<file path="src/rtl/vector_fma_writeback_unit.sv">
// vector_fma_writeback_unit
// Buffers FMA results in a small FIFO and drains them to the vector register
// file write port as valid/ready beats. Widening results produce two beats:
// vd to vd_addr, then vd_high to vd_addr+1 (wrapping).
// Optional feature macro: FMA_WB_ALIGN_CHECK_EN. When it is defined, widening
// results with an odd vd_addr are accepted but dropped, and wb_misaligned pulses.
module vector_fma_writeback_unit #(
  parameter int VLEN    = 64,
  parameter int DEPTH   = 4,
  parameter int VADDR_W = 5
) (
  input  logic               clock,
  input  logic               reset_n,
  input  logic               result_valid,
  output logic               result_ready,
  input  logic [VLEN-1:0]    vd,
  input  logic [VLEN-1:0]    vd_high,
  input  logic [VADDR_W-1:0] vd_addr,
  input  logic               widening,
  output logic               wb_valid,
  input  logic               wb_ready,
  output logic [VADDR_W-1:0] wb_addr,
  output logic [VLEN-1:0]    wb_data,
  output logic               wb_last,
  output logic               busy
`ifdef FMA_WB_ALIGN_CHECK_EN
  ,
  output logic               wb_misaligned
`endif
);

  localparam int PTR_W = $clog2(DEPTH);
  localparam int CNT_W = $clog2(DEPTH) + 1;

  typedef enum logic [1:0] {IDLE, LOW, HIGH} state_t;

  state_t state_reg, state_next;

  // Entry storage; the head entry stays in the FIFO until its last beat is taken.
  logic [VLEN-1:0]    mem_vd   [DEPTH];
  logic [VLEN-1:0]    mem_hi   [DEPTH];
  logic [VADDR_W-1:0] mem_addr [DEPTH];
  logic               mem_wide [DEPTH];

  logic [PTR_W-1:0] wr_ptr_reg, rd_ptr_reg, rd_ptr_inc;
  logic [CNT_W-1:0] count_reg;
  logic             full, offer, push, pop;

  logic               wb_valid_reg, wb_valid_next;
  logic [VADDR_W-1:0] wb_addr_reg, wb_addr_next;
  logic [VLEN-1:0]    wb_data_reg, wb_data_next;
  logic               wb_last_reg, wb_last_next;
  logic               has_next;

  assign full         = (count_reg == CNT_W'(DEPTH));
  assign result_ready = reset_n && !full;
  assign offer        = result_valid && result_ready;
  assign rd_ptr_inc   = rd_ptr_reg + PTR_W'(1);
  // Another entry sits behind the head, so the next beat can follow without a bubble.
  assign has_next     = (count_reg > CNT_W'(1));

`ifdef FMA_WB_ALIGN_CHECK_EN
  logic misaligned, misaligned_reg;
  // Odd-based widening results complete the handshake but never enter the FIFO.
  assign misaligned    = offer && widening && vd_addr[0];
  assign push          = offer && !misaligned;
  assign wb_misaligned = misaligned_reg;

  // One-cycle flag following each dropped misaligned result.
  always_ff @(posedge clock) begin
    if (!reset_n) misaligned_reg <= 1'b0;
    else          misaligned_reg <= misaligned;
  end
`else
  assign push = offer;
`endif

  assign wb_valid = wb_valid_reg;
  assign wb_addr  = wb_addr_reg;
  assign wb_data  = wb_data_reg;
  assign wb_last  = wb_last_reg;
  assign busy     = (count_reg != '0) || wb_valid_reg;

  // Write incoming results into the slot at the write pointer.
  always_ff @(posedge clock) begin
    if (push) begin
      mem_vd[wr_ptr_reg]   <= vd;
      mem_hi[wr_ptr_reg]   <= vd_high;
      mem_addr[wr_ptr_reg] <= vd_addr;
      mem_wide[wr_ptr_reg] <= widening;
    end
  end

  // FIFO pointers and occupancy; simultaneous push and pop leave the count unchanged.
  always_ff @(posedge clock) begin
    if (!reset_n) begin
      wr_ptr_reg <= '0;
      rd_ptr_reg <= '0;
      count_reg  <= '0;
    end else begin
      if (push) wr_ptr_reg <= wr_ptr_reg + PTR_W'(1);
      if (pop)  rd_ptr_reg <= rd_ptr_inc;
      count_reg <= count_reg + CNT_W'(push) - CNT_W'(pop);
    end
  end

  // State register.
  always_ff @(posedge clock) begin
    if (!reset_n) state_reg <= IDLE;
    else          state_reg <= state_next;
  end

  // Next-state logic: a beat advances only on wb_ready.
  always_comb begin
    state_next = state_reg;
    case (state_reg)
      IDLE: if (count_reg != '0) state_next = LOW;
      LOW: begin
        if (wb_ready) begin
          if (mem_wide[rd_ptr_reg]) state_next = HIGH;
          else if (has_next)        state_next = LOW;
          else                      state_next = IDLE;
        end
      end
      HIGH: begin
        if (wb_ready) state_next = has_next ? LOW : IDLE;
      end
      default: state_next = IDLE;
    endcase
  end

  // Output logic: next values of the beat registers and the FIFO pop strobe.
  always_comb begin
    pop           = 1'b0;
    wb_valid_next = wb_valid_reg;
    wb_addr_next  = wb_addr_reg;
    wb_data_next  = wb_data_reg;
    wb_last_next  = wb_last_reg;
    case (state_reg)
      IDLE: begin
        if (count_reg != '0) begin
          wb_valid_next = 1'b1;
          wb_addr_next  = mem_addr[rd_ptr_reg];
          wb_data_next  = mem_vd[rd_ptr_reg];
          wb_last_next  = !mem_wide[rd_ptr_reg];
        end
      end
      LOW, HIGH: begin
        if (wb_ready) begin
          if (state_reg == LOW && mem_wide[rd_ptr_reg]) begin
            wb_addr_next = mem_addr[rd_ptr_reg] + VADDR_W'(1);
            wb_data_next = mem_hi[rd_ptr_reg];
            wb_last_next = 1'b1;
          end else begin
            pop = 1'b1;
            if (has_next) begin
              wb_addr_next = mem_addr[rd_ptr_inc];
              wb_data_next = mem_vd[rd_ptr_inc];
              wb_last_next = !mem_wide[rd_ptr_inc];
            end else begin
              wb_valid_next = 1'b0;
            end
          end
        end
      end
      default: begin
        wb_valid_next = 1'b0;
      end
    endcase
  end

  // Registered beat outputs; held while stalled because the next values default to current.
  always_ff @(posedge clock) begin
    if (!reset_n) begin
      wb_valid_reg <= 1'b0;
      wb_addr_reg  <= '0;
      wb_data_reg  <= '0;
      wb_last_reg  <= 1'b0;
    end else begin
      wb_valid_reg <= wb_valid_next;
      wb_addr_reg  <= wb_addr_next;
      wb_data_reg  <= wb_data_next;
      wb_last_reg  <= wb_last_next;
    end
  end

endmodule
</file>
<file path="config.mk">
export PLATFORM = ihp-sg13g2
export DESIGN_NAME = vector_fma_writeback_unit
export DESIGN_NICKNAME = d
export VERILOG_FILES = /design/src/rtl/vector_fma_writeback_unit.sv
export SDC_FILE = /design/constraint.sdc
export NUM_CORES = 1
export LEC_CHECK = 0
export BUFFER_PORTS_ARGS = -buffer_cell sg13g2_buf_1
export CAP_MARGIN = 20
export CORE_UTILIZATION = 30
export CTS_CLUSTER_DIAMETER = 200
export DETAILED_ROUTE_END_ITERATION = 10
export PLACE_DENSITY = 0.55
export SYNTH_ARGS = -nofsm -noshare
export SYNTH_HDL_FRONTEND = slang
export SYNTH_SLANG_ARGS = --single-unit
</file>
<file path="constraint.sdc">
create_clock -name clock -period 1.5 [get_ports clock]
set_input_delay 0.3 -clock clock [delete_from_list [all_inputs] [get_ports clock]]
set_output_delay 0.3 -clock clock [all_outputs]
set_load 0.05 [all_outputs]
</file>
==> results.sh <==
export IMPL_yosys_top_cells_area="dfrbpq_1 54%, mux2_1 18%, mux4_1 14%"
export IMPL_max_stage_delay_ns=0.22
export IMPL_holdPathEnd="mem_wide[0]$_DFFE_PP_"
export IMPL_synth_top_cell_by_area="dfrbpq_1"
export IMPL_die_area_sq_um=218000
export IMPL_grt_overflow_total=0
export IMPL_ir_drop_uv=12000
export IMPL_path_cells="mux4_1 -> a21o_2 -> a21oi_2 -> o21ai_1 -> buf_2 -> buf_16 -> buf_4 -> buf_4 -> o21ai_1 -> a21oi_1"
export IMPL_place_hpwl_mm=89.0
export IMPL_finalHoldViolations=0
export IMPL_synthCells=2170
export IMPL_grt_usage_pct=6.95
export IMPL_numCtsBuffers=95
export IMPL_clock_sinks=618
export IMPL_drive_above_1_share_pct=10.8
export IMPL_drv_fanout=1
export IMPL_cp_required_ns=1.72
export IMPL_max_slew_margin_pct=86.5
export IMPL_drcViolationCount=0
export IMPL_endpoint_kind="flop"
export IMPL_crit_slowest_cell="mux4_1"
export IMPL_diodes=0
export IMPL_syn2layout_area_growth_pct=23.8
export IMPL_drv_cap=0
export IMPL_port_buffers=210
export IMPL_ys_ff_latch=618
export IMPL_r2r_setup_slack_ns=0.07
export IMPL_wl_metal3_mm=56.0
export IMPL_fmax_mhz=701
export IMPL_ys_seq_area_share_pct=54.1
export IMPL_grt_pass1_wl_mm=171
export IMPL_worstPathMaxFanout=8
export IMPL_setup_violations=0
export IMPL_yosysWarnings=1
export IMPL_status="complete, but fails checks"
export IMPL_min_path_cells=2
export IMPL_rr_worst_depth=10
export IMPL_grt_pass1_vias=21300
export IMPL_rsz0062_at_grt="false"
export IMPL_synth_area_sq_um=56000
export IMPL_cts_tree="done"
export IMPL_htreeDepth=4
export IMPL_start_kind="flop"
export IMPL_die_y_microns=467
export IMPL_p_leak_nw=7690
export IMPL_power_density_nw_per_um2=848
export IMPL_min_delay_start="widening"
export IMPL_place_congestion=0.490
export IMPL_avgSynthCellArea_sq_um=25.8
export IMPL_tap_cells=0
export IMPL_initial_core_util_pct=30.4
export IMPL_clockBufferDepth=3
export IMPL_metal2Wirelength_mm=60.4
export IMPL_core_sq_um=184000
export IMPL_violations="fanout limit"
export IMPL_cts_hold_buffers=0
export IMPL_r2r_end="wb_data[38]$_SDFFE_PN0P_"
export IMPL_total_power_mw=58.9
export IMPL_wl_mm=117
export IMPL_firstDrtPassIters=4
export IMPL_dr_total_vias=19200
export IMPL_via_per_inst=5.90
export IMPL_slew_violations=0
export IMPL_worst_ep_arrival_time_ns=1.65
export IMPL_final_area_sq_um=69400
export IMPL_clock_tree_root_cell="buf_16"
export IMPL_drt_wirelength_per_cell_microns=36.0
export IMPL_clock_skew_ns=0.0100
export IMPL_min_period_ns=1.43
export IMPL_fp_dieW_microns=467
export IMPL_cp_top_family="buffers and inverters"
export IMPL_antenna_found_initial=2
export IMPL_ys_types=36
export IMPL_hp_class="input port to flop"
export IMPL_layout_nets=3394
export IMPL_place_area_sq_um=64800
export IMPL_max_slew_worst_pin_slew_ns=0.339
export IMPL_yosysTopAreaCellShare_pct=54.1
export IMPL_rows=113
export IMPL_critPathKind="flop to flop"
export IMPL_worstSkewPairLatency_ns=0.35
export IMPL_grt_max_degree=17
export IMPL_timing_critical_path_buf_inv=4
export IMPL_drtIter0Drc=745
export IMPL_io_pins=211
export IMPL_metal4WireLength_microns=840
export IMPL_ant_nets=0
export IMPL_min_period_over_period_pct=95.0
export IMPL_clk_pin_slew_ns=0.03
## power breakdown
part           internal [mW]  switching, mW  total [mW]
registers               28.1           1.82        29.9
clock network           9.49           5.14        14.6
logic                   7.68           6.60        14.3
## how the worst max path moves through the flow
| stage | to | slack [ns] | cells past startpoint |
|---|---|---|---|
| 5_1_grt | wb_data[45]$_SDFFE_PN0P_ | 0.003 | 10 |
| 2_1_floorplan | mem_addr[1][0]$_DFFE_PP_ | 0.0002 | 11 |
| 3_5_place_dp | wb_data[38]$_SDFFE_PN0P_ | -0.1 | 8 |
| 4_1_cts | mem_hi[0][53]$_DFFE_PP_ | -0.0009 | 9 |
| 3_3_place_gp | wb_data[40]$_SDFFE_PN0P_ | -0.14 | 8 |
| 6_report | wb_data[38]$_SDFFE_PN0P_ | 0.07 | 10 |
## per-layer routing
layer	up-vias	global-route usage (%)	share of wire (%)
Metal5	-	0	0.025
Metal4	4	0	0.72
Metal3	119	12.2	48
Metal2	8706	15.8	52
Metal1	10400	-	-
## cells in the mapped netlist (all sizes together)
cell type / instances
nor4: 1
nand3: 50
o21ai: 82
buf: 195
a21o: 2
nor2: 125
and4: 22
xnor2: 3
and3: 2
nand3b: 1
nand2: 93
xor2: 5
a22oi: 66
nor2b: 10
a21oi: 52
or2: 2
inv: 5
tiehi: 1
nand2b: 53
mux4: 204
nor3: 6
dfrbpq: 618
mux2: 560
a221oi: 4
and2: 5
nand4: 3
## layout by cell type (no fill, tap or decap), drive strengths merged, types with 4 or more instances in the layout
cell type  netlist  layout
nor3             6       6
xor2             5       5
and2             5       5
nor2b           10      10
nor2           125     125
o21ai           82      82
dfrbpq         618     618
nand3           50      50
a22oi           66      66
nand2b          53      53
a21oi           52      52
a221oi           4       4
and4            22      22
mux2           560     560
buf            195     665
nand2           93      93
mux4           204     204
tiehi            1     618
inv              5       5
## timing repair
action	in CTS	in global routing
setup endpoints to repair	25	455
setup buffers	1	2
pin swaps	1	1
gates resized for setup	5	25
## kinds of logic after synthesis
family,share of synthesized area (%)
DFF,54.1
muxes,32.0
other,0.0130
buffers and inverters,4.48
and+or+nand+nor,5.61
xor gates and xnor gates,0.207
AOI/OAI and AO/OA,3.62
## metrics by stage
step	worst slack (ns)	TNS (ns)	hold slack (ns)	cells	utilization [%]
after floorplan	0.000155	0	0.298	2787	-
after global placement	-0.144	-3.66	0.285	3156	35.1
after detailed placement	-0.0990	-2.35	0.293	3156	35.1
after CTS	-0.000924	-0.000984	0.0593	3255	37.6
after global routing	0.00306	0	0.0559	3257	37.6
final	0.0743	0	0.183	3257	37.6
## final cells by class
class                      count  area, sq um
clock buffer                  98         4450
sequential                   618        30300
multi-input combinational   1351        23200
fill                       11100       115000
timing repair buffer         567         6880
tie                          618         4490
inverter                       5         30.8
No activity file was read; power rests on OpenSTA's default activity.
